File: src/rtl/ser_sched_pkg.sv
//------------------------------------------------------------------------------
// Module   : ser_sched_pkg
// Brief    : Shared types and constants for the round-robin serializer
//            scheduler (FSM state type, default length threshold, width helper).
// Revision : 1.0 - initial release
//------------------------------------------------------------------------------
`default_nettype none

package ser_sched_pkg;

  // Scheduler FSM states, explicitly 2 bits wide.
  typedef enum logic [1:0] {
    ST_IDLE       = 2'd0,
    ST_WAIT_START = 2'd1,
    ST_WAIT_DONE  = 2'd2
  } state_t;

  // Smallest word length the serializer will accept.
  localparam int unsigned C_MIN_VALID_LEN_DEFAULT = 3;

  // Index width that never collapses to zero bits.
  function automatic int unsigned idx_width(input int unsigned n);
    return (n > 1) ? $clog2(n) : 1;
  endfunction

endpackage

`default_nettype wire

File: src/rtl/rr_arbiter.sv
//------------------------------------------------------------------------------
// Module   : rr_arbiter
// Brief    : Combinational rotating-priority picker. The search starts one
//            past the pointer and wraps, the first pending index wins.
// Revision : 1.0 - initial release
//------------------------------------------------------------------------------
`default_nettype none

module rr_arbiter
  import ser_sched_pkg::*;
#(
  parameter int NUM_REQ = 4
) (
  input  logic [NUM_REQ-1:0]         pend_i,
  input  logic [$clog2(NUM_REQ)-1:0] ptr_i,
  output logic [$clog2(NUM_REQ)-1:0] winner_o,
  output logic                       any_o
);

  localparam int IW = $clog2(NUM_REQ);

  logic [IW-1:0] cand;

  assign any_o = |pend_i;

  // Walk from the lowest priority to the highest so the last hit is the winner.
  always_comb begin
    winner_o = '0;
    cand     = '0;
    for (int i = NUM_REQ; i >= 1; i--) begin
      cand = IW'((int'(ptr_i) + i) % NUM_REQ);
      if (pend_i[cand]) winner_o = cand;
    end
  end

endmodule

`default_nettype wire

File: src/rtl/ser_rr_sched.sv
//------------------------------------------------------------------------------
// Module   : ser_rr_sched
// Brief    : Round-robin scheduler sharing one parallel-to-serial serializer
//            among NUM_REQ requesters, each with a one-deep holding slot.
//            Short words are dropped, a stalled issue times out.
// Revision : 1.0 - initial release
//------------------------------------------------------------------------------
`default_nettype none

module ser_rr_sched
  import ser_sched_pkg::*;
#(
  parameter int DATA_WIDTH    = 16,
  parameter int NUM_REQ       = 4,
  parameter int START_TIMEOUT = 8,
  parameter int MIN_VALID_LEN = C_MIN_VALID_LEN_DEFAULT
) (
  input  logic                                  clk_i,
  input  logic                                  srst_i,
  input  logic [NUM_REQ*DATA_WIDTH-1:0]         req_data_i,
  input  logic [NUM_REQ*$clog2(DATA_WIDTH)-1:0] req_mod_i,
  input  logic [NUM_REQ-1:0]                    req_val_i,
  output logic [NUM_REQ-1:0]                    req_ready_o,
  output logic [DATA_WIDTH-1:0]                 ser_data_o,
  output logic [$clog2(DATA_WIDTH)-1:0]         ser_mod_o,
  output logic                                  ser_val_o,
  input  logic                                  ser_busy_i,
  output logic [$clog2(NUM_REQ)-1:0]            grant_id_o,
  output logic                                  done_o,
  output logic                                  reject_o,
  output logic                                  timeout_o,
  output logic                                  busy_o
);

  localparam int MW = $clog2(DATA_WIDTH);
  localparam int IW = $clog2(NUM_REQ);
  localparam int TW = idx_width(START_TIMEOUT + 1);

  localparam logic [MW-1:0] C_MIN_LEN  = MW'(MIN_VALID_LEN);
  localparam logic [TW-1:0] C_TMO_LAST = TW'(START_TIMEOUT - 1);

  logic [NUM_REQ-1:0]    pend_q;
  logic [DATA_WIDTH-1:0] slot_data_q [NUM_REQ];
  logic [MW-1:0]         slot_mod_q  [NUM_REQ];
  logic [IW-1:0]         ptr_q;
  state_t                state_q, state_d;
  logic [TW-1:0]         cnt_q, cnt_d;
  logic [IW-1:0]         grant_id_q;
  logic [DATA_WIDTH-1:0] ser_data_q;
  logic [MW-1:0]         ser_mod_q;
  logic                  ser_val_q, done_q, reject_q, timeout_q, busy_q;

  logic [IW-1:0] winner;
  logic          any_pend;
  logic          grant, win_short, tmo_hit, done_hit;

  rr_arbiter #(
    .NUM_REQ (NUM_REQ)
  ) u_arb (
    .pend_i   (pend_q),
    .ptr_i    (ptr_q),
    .winner_o (winner),
    .any_o    (any_pend)
  );

  assign grant     = (state_q == ST_IDLE) && any_pend && !ser_busy_i;
  assign win_short = slot_mod_q[winner] < C_MIN_LEN;
  assign tmo_hit   = (state_q == ST_WAIT_START) && !ser_busy_i && (cnt_q == C_TMO_LAST);
  assign done_hit  = (state_q == ST_WAIT_DONE) && !ser_busy_i;

  // Holding slots: a grant frees the winner, an empty slot captures a valid word.
  always_ff @(posedge clk_i) begin
    if (srst_i) begin
      pend_q <= '0;
      for (int k = 0; k < NUM_REQ; k++) begin
        slot_data_q[k] <= '0;
        slot_mod_q[k]  <= '0;
      end
    end else begin
      for (int k = 0; k < NUM_REQ; k++) begin
        if (grant && (winner == IW'(k))) begin
          pend_q[k] <= 1'b0;
        end else if (req_val_i[k] && !pend_q[k]) begin
          pend_q[k]      <= 1'b1;
          slot_data_q[k] <= req_data_i[k*DATA_WIDTH +: DATA_WIDTH];
          slot_mod_q[k]  <= req_mod_i[k*MW +: MW];
        end
      end
    end
  end

  // Next-state logic: a rejected grant leaves the FSM idle.
  always_comb begin
    state_d = state_q;
    cnt_d   = cnt_q;
    case (state_q)
      ST_IDLE: begin
        if (grant && !win_short) begin
          state_d = ST_WAIT_START;
          cnt_d   = '0;
        end
      end
      ST_WAIT_START: begin
        if (ser_busy_i)   state_d = ST_WAIT_DONE;
        else if (tmo_hit) state_d = ST_IDLE;
        if (!ser_busy_i)  cnt_d = cnt_q + 1'b1;
      end
      ST_WAIT_DONE: begin
        if (!ser_busy_i) state_d = ST_IDLE;
      end
      default: state_d = ST_IDLE;
    endcase
  end

  // FSM registers, pointer, serializer-facing outputs and status pulses.
  always_ff @(posedge clk_i) begin
    if (srst_i) begin
      state_q    <= ST_IDLE;
      cnt_q      <= '0;
      ptr_q      <= IW'(NUM_REQ - 1);
      grant_id_q <= '0;
      ser_data_q <= '0;
      ser_mod_q  <= '0;
      ser_val_q  <= 1'b0;
      done_q     <= 1'b0;
      reject_q   <= 1'b0;
      timeout_q  <= 1'b0;
      busy_q     <= 1'b0;
    end else begin
      state_q   <= state_d;
      cnt_q     <= cnt_d;
      ser_val_q <= 1'b0;
      reject_q  <= 1'b0;
      done_q    <= done_hit;
      timeout_q <= tmo_hit;
      busy_q    <= (state_d != ST_IDLE);
      if (grant) begin
        ptr_q      <= winner;
        grant_id_q <= winner;
        if (win_short) begin
          reject_q <= 1'b1;
        end else begin
          ser_val_q  <= 1'b1;
          ser_data_q <= slot_data_q[winner];
          ser_mod_q  <= slot_mod_q[winner];
        end
      end
    end
  end

  assign req_ready_o = ~pend_q;
  assign ser_data_o  = ser_data_q;
  assign ser_mod_o   = ser_mod_q;
  assign ser_val_o   = ser_val_q;
  assign grant_id_o  = grant_id_q;
  assign done_o      = done_q;
  assign reject_o    = reject_q;
  assign timeout_o   = timeout_q;
  assign busy_o      = busy_q;

endmodule

`default_nettype wire

File: config.mk
export PLATFORM = asap7
export DESIGN_NAME = ser_rr_sched
export DESIGN_NICKNAME = d
export VERILOG_FILES = /design/src/rtl/ser_sched_pkg.sv /design/src/rtl/rr_arbiter.sv /design/src/rtl/ser_rr_sched.sv
export SDC_FILE = /design/constraint.sdc
export NUM_CORES = 1
export LEC_CHECK = 0
export ABC_AREA = 1
export BUFFER_PORTS_ARGS = -buffer_cell BUFx2_ASAP7_75t_R
export CORE_AREA = 3 3 15.9 16.1
export CORNER = BC
export CTS_BUF_LIST = BUFx16f_ASAP7_75t_R
export CTS_CLUSTER_SIZE = 16
export DETAILED_ROUTE_END_ITERATION = 7
export DIE_AREA = 0 0 18.9 19.1
export PLACE_DENSITY = 0.74
export SYNTH_ARGS = -nofsm -noshare
export SYNTH_HDL_FRONTEND = slang
export SYNTH_SLANG_ARGS = --single-unit
File: constraint.sdc
# times in ps, capacitances in fF
create_clock -name clk_i -period 277 [get_ports clk_i]
set_clock_uncertainty 15 [all_clocks]
set_input_delay 27.7 -clock clk_i [delete_from_list [all_inputs] [get_ports clk_i]]
set_output_delay 27.7 -clock clk_i [all_outputs]
set_load 2 [all_outputs]
---- Word-level counts from Yosys, hierarchy flattened ----
Memory sizes are Yosys's and may differ from the RTL's. A register that Yosys moved wholly into a read port is not among the register bits.
Index checks and enable logic that the tools add are counted.
word-level totals
  memory bits (read-only) ................. 0
  word-level logic and storage cells ...... 125
  register bits after elaboration ......... 23
  memories ................................ 2
  bits in latches ......................... 0
  output and inout bits ................... 31
  input bits .............................. 87
  bits in writable memories ............... 80
memories
  memory       words  bits a word  rd ports  clocked after memory_dff  wr ports  line                source
  slot_data_q  4      16           1         1                         4         ser_rr_sched.sv:43  logic [DATA_WIDTH-1:0] slot_data_q [NUM_REQ];
  slot_mod_q   4      4            1         0                         4         ser_rr_sched.sv:44  logic [MW-1:0] slot_mod_q [NUM_REQ];
operators by class
  muxes and demuxes ....................... 48
  add/sub/neg operators ................... 5
  $lt $le $gt $ge ......................... 5
  shifts and indexed selects .............. 0
  divide/modulo/power cells ............... 0
  bitwise gates (word level) .............. 11
  eq/ne operators ......................... 8
  reductions and logical operators ........ 32
  multiply operators ...................... 0
operators by type and width
  operator                                                    number
  two-way mux 16 bit                                          4
  two-way mux 1 bit                                           24
  two-way mux 4 bit                                           6
  two-way mux 2 bit                                           8
  logical AND 1 bit                                           14
  less-than comparator 2 x 3 -> 1 bit, second input constant  4
  OR reduction 2 bit                                          5
  binary-select mux 1 bit (select 2 bit)                      4
  OR 1 bit                                                    8
  case mux 4 bit (2 select lines)                             1
  == test 2 bit, second input constant                        3
  zero test 1 bit                                             6
  case mux 2 bit (3 select lines)                             1
  adder 2 x 1 -> 2 bit, second input constant                 2
  adder 2 bit, second input constant                          2
  adder 4 x 1 -> 4 bit, second input constant                 1
  == test 2 x 1 -> 1 bit, second input constant               2
  == test 4 x 3 -> 1 bit, second input constant               1
  zero test 2 bit                                             2
  less-than comparator 4 x 2 -> 1 bit, second input constant  1
  inverter 4 bit                                              1
  nonzero test 2 bit                                          2
  OR reduction 4 bit                                          1
  AND reduction 3 bit                                         1
  other kinds (4)                                             5

---- Depth between registers and ports, before layout ----
Gate-level depths: netlist of the first run.
An unclocked memory read counts as a cell.
  word-level depth ........................ 14
  depth in mapped cells ................... 17
  gate-level depth less buffers ........... 15

---- Cells and area by module ----
From an unflattened synthesis of the first run, not the netlist that was laid out.
unflattened totals
  cells, all modules ...................... 795
  area total of the unflattened synthesis .. 91.694 µm²
by module, submodules not included
  module        area an instance (µm²)  instances  sequential area each (µm²)  cells an instance
  ser_rr_sched  87.422                  1          34.700                      753
  rr_arbiter    4.272                   1          0.000                       42

---- Least setup slack after synthesis of the first run ----
Ideal clock, no wire load.
  path kind ............................... reg-to-reg
  from .................................... register pend_q[0]
  to ...................................... register ser_data_q[11] (netlist: ser_data_o[11]), read port of slot_data_q
  buffers on the path ..................... 2
  clock period less this slack ............ 317.8 ps
  slack ................................... -40.8 ps
  library setup time ...................... 14.9 ps
  arrival ................................. 287.9 ps
  data required time ...................... 247.1 ps
  cell stages (with the launch flop) ...... 16
  cells stage by stage .................... DFFHQNx1 > BUFx3 > NOR2x1 > NOR2x2 > NOR2x1 > NOR2x1 > OAI21x1 > NOR2x2 > OAI21x1 > AOI21x1 > NOR2x1 > NOR2x1 > OAI21x1 > BUFx6f > OAI21x1 > AOI21x1
on the way
  word-level cells in the longest chain between the ends .. 10
  elaborated cells between the ends (all ways) .. 19
  classes of those cells .................. order compare: 1; mux: 12; bitwise: 1; reduce/logical: 4; memory: 1
RTL lines
  element                                  line                source
  start: declaration                       ser_rr_sched.sv:42  logic [NUM_REQ-1:0] pend_q;
  start signal: assignment                 ser_rr_sched.sv:74  pend_q <= '0;
  start signal: indexed assignment         ser_rr_sched.sv:82  pend_q[k] <= 1'b0;
  start signal: indexed assignment         ser_rr_sched.sv:84  pend_q[k] <= 1'b1;
  binary-select mux 1 bit (select 2 bit)   rr_arbiter.sv:32    if (pend_i[cand]) winner_o = cand;
  two-way mux 1 bit (implied by the code)  rr_arbiter.sv:32
  two-way mux 2 bit (4 in a row)           rr_arbiter.sv:32
  memory read (4 x 4 bit)                  --
  less-than comparator 4 x 2 -> 1 bit      ser_rr_sched.sv:67  assign win_short = slot_mod_q[winner] < C_MIN_LEN;
  inverter 1 bit (no source line)          --
  AND reduction 2 bit (no source line)     --
  end: declaration                         ser_rr_sched.sv:49  logic [DATA_WIDTH-1:0] ser_data_q;
Several ways; a longest one is shown, not always the timed one. The select of a mux whose other input is x is not followed.
A chain may end at the register's enable or synchronous reset.

---- Final worst setup path of the first run ----
  from .................................... register ptr_q[0]
  to ...................................... register ser_data_q[8] (netlist: ser_data_o[8]), read port of slot_data_q
on the way
  word-level cells in the longest chain between the ends .. 11
  elaborated cells between the ends (all ways) .. 20
  classes of those cells .................. add/sub: 4; order compare: 1; mux: 12; bitwise: 1; reduce/logical: 1; memory: 1
RTL lines
  element                                  line                 source
  start: declaration                       ser_rr_sched.sv:45   logic [IW-1:0] ptr_q;
  start signal: assignment                 ser_rr_sched.sv:120  ptr_q <= IW'(NUM_REQ - 1);
  start signal: assignment                 ser_rr_sched.sv:138  ptr_q <= winner;
  adder 2 x 1 -> 2 bit                     rr_arbiter.sv:31     cand = IW'((int'(ptr_i) + i) % NUM_REQ);
  binary-select mux 1 bit (select 2 bit)   rr_arbiter.sv:32
  two-way mux 1 bit (implied by the code)  rr_arbiter.sv:32
  two-way mux 2 bit (3 in a row)           rr_arbiter.sv:32
  two-way mux 2 bit (*)                    rr_arbiter.sv:32
  memory read (4 x 4 bit)                  --
  less-than comparator 4 x 2 -> 1 bit      ser_rr_sched.sv:67
  inverter 1 bit (no source line)          --
  AND reduction 2 bit (no source line)     --
Mark *: on every way between the ends. The rest lies on a longest branch, timed or not. The select of a mux whose other input is x is not followed.

==> results.sh, run 1 <==
export IMPL_final_cell_mix="318 x BUFx2, 132 x INVx1, 119 x DFFHQNx1"
export IMPL_synthArstFlopShare_pct=0
export IMPL_crit_chain="BUFx6f, XOR2x2, OAI21x1, NAND2x1, NAND2x1, AOI21x1, BUFx3, OAI21x1, AOI21x1, NOR2x1, NAND2x1, OAI21x1, BUFx6f, BUFx6f, AOI21x1"
export IMPL_routedWlPerCell_um=2.176
export IMPL_seq_area_sq_um=34.70
export IMPL_ios=118
export IMPL_rrSetupSlack_ps=-38
export IMPL_p_sw_share_pct=36.93
export IMPL_cts_sinks=119
export IMPL_start_util_pct=51.11
export IMPL_drt_pass1_iter_count=4
export IMPL_drt_iter0_drc=118
export IMPL_setup_slack_ps=-37.56
export IMPL_insertion_delay_ps=48
export IMPL_syn_mean_instance_area_sq_um=0.1313
export IMPL_maxCapViolCount=0
export IMPL_antenna_cells=0
export IMPL_fin_util_pct=74.43
export IMPL_cts_tree="built"
export IMPL_ys_seq_elements=119
export IMPL_design_area_sq_um=121.4
export IMPL_syn_cell_area_sq_um=83.35
export IMPL_dpl_instance_area_sq_um=97.53
export IMPL_htree_num_levels=4
export IMPL_whs_ps=0.6898
export IMPL_ant_nets=0
export IMPL_place_inst=864
export IMPL_core_area_sq_um=163.1
export IMPL_num_fill_cells=713
export IMPL_ys_warn_count=1
export IMPL_grt_max_degree=21
export IMPL_grt_setup_unrepaired="yes"
export IMPL_clkPwrFrac_pct=27.5
export IMPL_cp_end_kind="flip-flop"
export IMPL_crit_path_top_delay_cell="DFFHQNx1"
export IMPL_ir_worst_vdd_mv=10.57
export IMPL_syn_inst=635
export IMPL_rows=47
export IMPL_drc=0
export IMPL_period_share_pct=113.6
export IMPL_layout_cells_non_filler=1108
export IMPL_cp_required_ps=295
export IMPL_status="finished with violations"
export IMPL_grt_pass1_vias=6765
export IMPL_multi_input_area_sq_um=40.04
export IMPL_hold_path_class="in2reg"
export IMPL_finalPower_mw=3.891
export IMPL_p_leak_nw=73.67
export IMPL_area_growth_pct=45.64
export IMPL_ys_seq_area_share_pct=41.63
export IMPL_p_comb_share_pct=48.5
export IMPL_nets=1088
export IMPL_gp_congestion=0.5694
export IMPL_drive_gt1_share_pct=45.17
export IMPL_detailed_place_hpwl_um=1673
export IMPL_finalCriticalPeriod_ps=314.6
export IMPL_cp_max_fo=10
export IMPL_p_seq_share_pct=24.0
export IMPL_die_w_um=18.90
export IMPL_switchingPower_mw=1.437
export IMPL_fmax_ghz=3.179
export IMPL_p_per_area_nw_per_um2=32050
export IMPL_port_buffers=117
export IMPL_finalHoldViolations=0
export IMPL_synth_top_area_share_pct=41.63
export IMPL_root_buffer="BUFx16f"
export IMPL_p_int_mw=2.454
export IMPL_drt_m2_wl_um=828
export IMPL_fin_tns_setup_ps=-925.3
export IMPL_syn_num_nets=722
export IMPL_die_height_um=19.10
export IMPL_final_common_cell="BUFx2"
export IMPL_yosys_area_top_type="DFFHQNx1"
export IMPL_wirelength_um=2411
export IMPL_slew_viol_final=0
export IMPL_tightestPinTransition_ps=107.6
export IMPL_clk_pin_slew_worst_paths_ps=9
export IMPL_avgViaCountPerCell=6.548
export IMPL_failed_checks="negative setup slack"
export IMPL_wl_m3_um=1114
export IMPL_clk_path_buf_depth=2
export IMPL_wl_m4_um=313
export IMPL_synthFlopType="DFFHQNx1"
export IMPL_max_stage_delay_ps=38
export IMPL_cts_buffers=17
export IMPL_synth_cell_type_count=27
export IMPL_die_area_sq_um=361.0
export IMPL_setup_viol=28
export IMPL_vias=7255
export IMPL_crit_arrival_ps=333
export IMPL_path_class="reg2reg"
export IMPL_dp_slack_ps=-34.57
export IMPL_grt_ovfl_total=0
export IMPL_worstSetupStartpointType="flip-flop"
export IMPL_grt_usage_pct=7.780
export IMPL_yosys_top_cells_area="DFFHQNx1 42%, AO22x1 18%, AOI21x1 7.6%"
export IMPL_maxSlewHeadroom_pct=66.37
export IMPL_grt_pass1_wl_um=3541
==> sequential cells by signal, indices dropped and copies added (netlist names) <==
signal	cells
pend_q	4
slot_mod_q	16
ser_val_o	1
done_o	1
grant_id_o	2
reject_o	1
ser_data_o	16
cnt_q	4
ptr_q	2
state_q	2
slot_data_q	64
ser_mod_o	4
timeout_o	1
busy_o	1
==> power by group through the flow <==
stage | Sequential [mW] | Combinational (mW) | Clock [mW]
3_3_place_gp | 0.947 | 1.69 | 0
6_report | 0.934 | 1.89 | 1.07
3_5_place_dp | 0.949 | 1.70 | 0
5_1_grt | 0.939 | 1.96 | 1.10
2_1_floorplan | 0.932 | 1.16 | 0
4_1_cts | 0.934 | 1.81 | 1.07
==> cell families (layout without fill, tap and decap cells) <==
| group | count (synthesis) | after routing | share of synthesized area, % |
|---|---|---|---|
| AO/OA/AOI/OAI | 236 | 236 | 34.76 |
| XOR/XNOR | 2 | 2 | 0.3848 |
| buffers and inverters | 171 | 548 | 10.97 |
| flip-flops | 119 | 119 | 41.63 |
| AND/OR/NAND/NOR | 107 | 109 | 12.26 |
==> worst paths after layout <==
kind | startpoint | to | cells past startpoint
max | ptr_q[0]$_SDFFE_PP1P_ | ser_data_o[8]$_SDFFE_PP0P_ | 15
min | req_data_i[27] | slot_data_q[1][11]$_SDFFCE_PN0P_ | 4
max reg2reg | ptr_q[0]$_SDFFE_PP1P_ | ser_data_o[8]$_SDFFE_PP0P_ | 15
min reg2reg | ser_data_o[14]$_SDFFE_PP0P_ | ser_data_o[14]$_SDFFE_PP0P_ | 1
==> cell usage after synthesis (all sizes together), types with 3 or more instances <==
library cell	number
OA21	3
INV	132
AOI21	54
OAI21	52
NAND3	4
AO22	112
AND4	3
NAND2	26
BUF	39
AO21	11
AND2	4
DFFHQN	119
NOR2	44
OR2	16
AND3	9
==> critical path, delay by kind of cell, from the launching register on <==
kind / cells / cell delay (ps)
AOI/OAI and AO/OA: 6 / 73
and+or+nand+nor: 4 / 51
xor gates and xnor gates: 1 / 35
DFF: 1 / 38
buffers and inverters: 4 / 81
==> layout make-up <==
type,instances,area share [%]
clock inverters,10,0.5525
multi-input cells,347,32.98
clock buffers,22,5.813
repair buffers,384,24.96
well taps,94,2.258
inverters,132,4.852
flip-flops and latches,119,28.59
==> layer usage <==
| layer | track usage (%) | vias up |
|---|---|---|
| M5 | 3.892 | 2 |
| M1 | - | 2853 |
| M7 | 0 | - |
| M4 | 3.836 | 93 |
| M2 | 15.86 | 3797 |
| M6 | 0 | 0 |
| M3 | 14.56 | 510 |
==> repair_timing <==
item	in CTS	in global routing
gates cloned	1	4
hold buffers	181	20
endpoints found under the setup margin	28	31
pin swaps	13	19
setup buffers	4	2
gates resized for setup	5	5
endpoints found under the hold margin	87	14
Power figures use the tool's default switching activity.
==> run 2: changes to the inputs <==
Settings changed: CELL_PAD_IN_SITES_DETAIL_PLACEMENT set to 1, CELL_PAD_IN_SITES_GLOBAL_PLACEMENT set to 2, CORE_AREA 3 3 15.9 16.1 to 3 3 16.1 22.8, DIE_AREA 0 0 18.9 19.1 to 0 0 19.1 25.8.
==> run 2 against run 1 <==
Against the previous run:
- the run still ends with negative setup slack unresolved
- critical endpoint is now ser_mod_o[3]$_SDFFE_PP0P_
- worst hold slack improved by 0.22 ps
- register-to-register slack got worse by 12 ps
- largest cell class unchanged
- setup slack got worse by 12 ps
- sequential cell count did not move
==> results.sh, run 2 (synthesis gave the netlist of run 1 again) <==
export IMPL_top_register="slot_data_q"
export IMPL_fmax_ghz=3.063
export IMPL_start_util_pct=32.81
export IMPL_cts_sinks=119
export IMPL_largest_reg_flops=64
export IMPL_setup_slack_ps=-49.46
export IMPL_routedWlPerCell_um=2.370
export IMPL_p_per_area_nw_per_um2=32640
export IMPL_hold_path_class="in2reg"
export IMPL_dpl_instance_area_sq_um=99.22
export IMPL_gp_congestion=0.5176
export IMPL_ir_worst_vdd_mv=9.630
export IMPL_final_cell_mix="337 x BUFx2, 131 x INVx1, 119 x DFFHQNx1"
export IMPL_grt_usage_pct=6.794
export IMPL_rows=72
export IMPL_htree_num_levels=4
export IMPL_drt_pass1_iter_count=4
export IMPL_ant_nets=0
export IMPL_worstSetupStartpointType="flip-flop"
export IMPL_setup_viol=30
export IMPL_hold_path_depth=4
export IMPL_drt_iter0_drc=64
export IMPL_whs_endpoint="pend_q[2]$_SDFFE_PP0P_"
export IMPL_maxCapViolCount=0
export IMPL_drive_gt1_share_pct=48.53
export IMPL_status="finished with violations"
export IMPL_finalHoldViolations=0
export IMPL_grt_max_degree=21
export IMPL_grt_setup_unrepaired="yes"
export IMPL_cp_end_kind="flip-flop"
export IMPL_cp_max_fo=8
export IMPL_grt_pass1_wl_um=4137
export IMPL_tightestPinTransition_ps=115.3
export IMPL_fin_util_pct=50.13
export IMPL_grt_pass1_vias=7579
export IMPL_core_area_sq_um=254.0
export IMPL_clk_pin_slew_worst_paths_ps=9
export IMPL_cts_tree="built"
export IMPL_wirelength_um=2846
export IMPL_reg2reg_to="ser_mod_o[3]$_SDFFE_PP0P_"
export IMPL_finalPower_mw=4.157
export IMPL_reg2reg_from="ptr_q[0]$_SDFFE_PP1P_"
export IMPL_hold_path_startpoint="req_val_i[2]"
export IMPL_slew_viol_final=0
export IMPL_port_buffers=117
export IMPL_rrSetupSlack_ps=-49
export IMPL_cp_required_ps=298
export IMPL_finalCriticalPeriod_ps=326.5
export IMPL_p_leak_nw=78.65
export IMPL_path_class="reg2reg"
export IMPL_insertion_delay_ps=49
export IMPL_whs_ps=0.9147
export IMPL_grt_ovfl_total=0
export IMPL_die_w_um=19.10
export IMPL_root_buffer="BUFx16f"
export IMPL_nets=1131
export IMPL_die_height_um=25.80
export IMPL_drc=0
export IMPL_area_growth_pct=52.77
export IMPL_crit_arrival_ps=348
export IMPL_cts_buffers=17
export IMPL_vias=7345
export IMPL_avgViaCountPerCell=6.116
export IMPL_final_common_cell="BUFx2"
export IMPL_ios=118
export IMPL_die_area_sq_um=492.8
export IMPL_maxSlewHeadroom_pct=63.97
export IMPL_antenna_cells=0
export IMPL_design_area_sq_um=127.3
export IMPL_period_share_pct=117.9
export IMPL_detailed_place_hpwl_um=1908
export IMPL_clk_path_buf_depth=2
export IMPL_r2r_cells=17
export IMPL_failed_checks="negative setup slack"
## run 2: layout make-up
cell class              count  area [sq um]
inverters                 132         5.905
clock inverters            12        0.8311
repair buffers            428         34.86
flip-flops and latches    119         34.70
fillers                  1794         126.7
clock buffers              20         6.415
well taps                 144         4.199
multi-input cells         346         40.43
## run 2: how the worst max path moves through the flow
| stage | start | end | slack [ps] | cells after the start |
|---|---|---|---|---|
| global route | ptr_q[0]$_SDFFE_PP1P_ | ser_data_o[6]$_SDFFE_PP0P_ | -58 | 17 |
| global placement | ptr_q[0]$_SDFFE_PP1P_ | ser_data_o[14]$_SDFFE_PP0P_ | -41 | 16 |
| CTS | ptr_q[0]$_SDFFE_PP1P_ | ser_data_o[3]$_SDFFE_PP0P_ | -44 | 16 |
| floorplan | ptr_q[0]$_SDFFE_PP1P_ | cnt_q[0]$_SDFFE_PP0P_ | -36 | 14 |
| detailed placement | ptr_q[0]$_SDFFE_PP1P_ | ser_data_o[13]$_SDFFE_PP0P_ | -48 | 16 |
| finish | ptr_q[0]$_SDFFE_PP1P_ | ser_mod_o[3]$_SDFFE_PP0P_ | -49 | 17 |
## run 2: where the power goes
part           internal (mW)  switching [mW]
Sequential             0.855          0.0774
Combinational           1.06            1.15
Clock                  0.674           0.341
## run 2: critical path: stages (launching register included)
cell      delay (ps)
DFFHQNx1          39
BUFx6f            20
XOR2x2            33
BUFx6f            15
NOR2x2            10
NOR2x2             9
OAI21x1           17
BUFx3             19
NOR2x1            18
OAI21x1           11
AOI21x1           10
NOR2x1            10
NAND2x1           12
OAI21x1            9
BUFx3             19
BUFx6f            16
AO21x1            19
NOR2x1             7
## run 2: timing repair
item / in CTS / in global routing
pin swaps: 42 / 33
cloned: 3 / 6
resized for setup: 22 / 34
hold buffers: 195 / 24
setup buffers: 12 / 9
setup endpoints to repair: 30 / 32
hold endpoints to repair: 87 / 16
## run 2: metrics by stage
step / setup WS, ps / cells / setup TNS [ps]
2_1_floorplan: -36.38 / 635 / -960.4
3_3_place_gp: -41.05 / 920 / -978.2
3_5_place_dp: -48.41 / 920 / -1175
4_1_cts: -44.04 / 1162 / -1158
5_1_grt: -58.13 / 1201 / -1524
6_report: -49.46 / 1201 / -1277
## run 2: per-layer routing
layer	wire length (um)	vias up	track usage [%]
M5	127	0	2.717
M2	902	4013	11.40
M7	0	-	0
M6	0	0	0
M4	253	98	3.107
M1	-	2937	-
M3	1562	297	15.49
==> run 3: changes to the inputs <==
Settings changed: REMOVE_ABC_BUFFERS set to 1.
==> run 3 against run 2 <==
Against the previous run:
- the run still ends with negative setup slack unresolved
- sequential power about the same
- worst hold slack improved by 1.5 ps
- first-iteration DRC count increased by 28%
- wire length decreased by 5.4%
- non-clock buffer count decreased by 10
- setup slack improved by 11 ps
- clock power increased by 6%
- core utilization decreased by 0.55 points
- via count decreased by 2.1%
- cell count decreased by 0.75%
- register-to-register slack improved by 11 ps
==> results.sh, run 3 (synthesis gave the netlist of run 1 again) <==
export IMPL_status="finished with violations"
export IMPL_failed_checks="negative setup slack"
export IMPL_routedWlPerCell_um=2.258
export IMPL_grt_ovfl_total=0
export IMPL_ir_worst_vdd_mv=10.34
export IMPL_grt_usage_pct=6.439
export IMPL_port_buffers=117
export IMPL_fmax_ghz=3.168
export IMPL_crit_arrival_ps=336
export IMPL_final_common_cell="BUFx2"
export IMPL_worstSetupStartpointType="flip-flop"
export IMPL_largest_reg_flops=64
export IMPL_max_stage_delay_ps=38
export IMPL_setup_slack_ps=-38.65
export IMPL_place_inst=908
export IMPL_vias=7188
export IMPL_crit_chain="BUFx6f, XOR2x2, NOR2x2, NOR2x2, OAI21x1, BUFx6f, BUFx6f, NOR2x2, OAI21x1, AOI21x1, NOR2x1, NAND2x1, OAI21x1, BUFx4f, AO21x1, NOR2x1"
export IMPL_clk_path_buf_depth=2
export IMPL_slew_viol_final=0
export IMPL_drive_gt1_share_pct=48.19
export IMPL_period_share_pct=114.0
export IMPL_cp_max_fo=9
export IMPL_insertion_delay_ps=47
export IMPL_core_area_sq_um=254.0
export IMPL_r2r_cells=16
export IMPL_final_cell_mix="348 x BUFx2, 131 x INVx1, 119 x DFFHQNx1"
export IMPL_top_register="slot_data_q"
export IMPL_cts_sinks=119
export IMPL_finalCriticalPeriod_ps=315.6
export IMPL_start_util_pct=32.81
export IMPL_drc=0
export IMPL_maxCapViolCount=0
export IMPL_fin_tns_setup_ps=-948.4
export IMPL_grt_setup_unrepaired="yes"
export IMPL_p_per_area_nw_per_um2=32200
export IMPL_gp_congestion=0.5538
export IMPL_p_leak_nw=75.69
export IMPL_ios=118
export IMPL_root_buffer="BUFx16f"
export IMPL_dp_slack_ps=-36.88
export IMPL_finalHoldViolations=0
export IMPL_path_class="reg2reg"
export IMPL_ant_nets=0
export IMPL_die_area_sq_um=492.8
export IMPL_rows=72
export IMPL_hold_path_depth=4
export IMPL_drt_pass1_iter_count=4
export IMPL_maxSlewHeadroom_pct=64.65
export IMPL_grt_max_degree=21
export IMPL_grt_pass1_vias=7310
export IMPL_htree_num_levels=4
export IMPL_cp_end_kind="flip-flop"
export IMPL_cts_tree="built"
export IMPL_antenna_cells=0
export IMPL_wirelength_um=2692
export IMPL_nets=1122
export IMPL_finalPower_mw=4.056
export IMPL_crit_path_top_delay_cell="DFFHQNx1"
export IMPL_grt_pass1_wl_um=3931
export IMPL_die_w_um=19.10
export IMPL_area_growth_pct=51.11
export IMPL_setup_viol=32
export IMPL_die_height_um=25.80
export IMPL_drt_iter0_drc=82
export IMPL_clk_pin_slew_worst_paths_ps=9
export IMPL_detailed_place_hpwl_um=1914
export IMPL_hold_path_class="in2reg"
export IMPL_tightestPinTransition_ps=113.1
export IMPL_layout_cells_non_filler=1192
export IMPL_avgViaCountPerCell=6.030
export IMPL_cp_required_ps=298
export IMPL_cts_buffers=17
-- run 3: stage by stage --
| stage | hold WS [ps] | area [sq um] | utilization (%) |
|---|---|---|---|
| after floorplan | 7.434 | 80.06 | - |
| after global placement | 21.12 | 97.95 | 38.56 |
| after detailed placement | 21.30 | 97.95 | 38.56 |
| after CTS | -23.76 | 120.6 | 47.48 |
| after global routing | 1.597 | 126.0 | 49.58 |
| final | 2.423 | 126.0 | 49.58 |
-- run 3: what timing repair did --
item	4_1_cts	5_1_grt
setup buffers	6	12
gates resized for setup	2	33
hold buffers	191	40
endpoints found under the hold margin	87	23
setup endpoints to repair	29	29
cloned	2	1
pin swaps	17	17
-- run 3: final cells by class --
cell class / instances / area (sq um)
clock inverter: 11 / 1.152
multi-input combinational: 347 / 40.34
sequential: 119 / 34.70
timing repair buffer: 418 / 32.95
fill: 1763 / 128.1
tap: 144 / 4.199
clock buffer: 21 / 6.736
inverter: 132 / 5.876
-- run 3: worst paths after layout --
| path | start | slack (ps) | end |
|---|---|---|---|
| min | req_data_i[2] | 2 | slot_data_q[0][2]$_SDFFCE_PN0P_ |
| max reg2reg | ptr_q[0]$_SDFFE_PP1P_ | -39 | ser_mod_o[2]$_SDFFE_PP0P_ |
| min reg2reg | ser_data_o[2]$_SDFFE_PP0P_ | 21 | ser_data_o[2]$_SDFFE_PP0P_ |
| max | ptr_q[0]$_SDFFE_PP1P_ | -39 | ser_mod_o[2]$_SDFFE_PP0P_ |
-- run 3: worst max-delay path: cells and delay by family (launching register included) --
family | cells | cell delay (ps)
compound gates | 5 | 66
xor+xnor | 1 | 36
buf+inv | 4 | 74
flops | 1 | 38
simple gates | 6 | 69
-- run 3: report_power, final --
| group | internal [mW] | switching (mW) |
|---|---|---|
| combinational | 0.962 | 1.09 |
| clock | 0.713 | 0.361 |
| sequential | 0.855 | 0.0752 |
| total | 2.53 | 1.53 |
-- run 3: layer usage --
metal  track usage [%]  vias up  wire [um]
M1                   -     2921          -
M2               11.56     3885        914
M3               14.15      283       1427
M4               2.673       93        217
M5               2.709        6        134
M6                   0        0          0
M7                   0        -          0
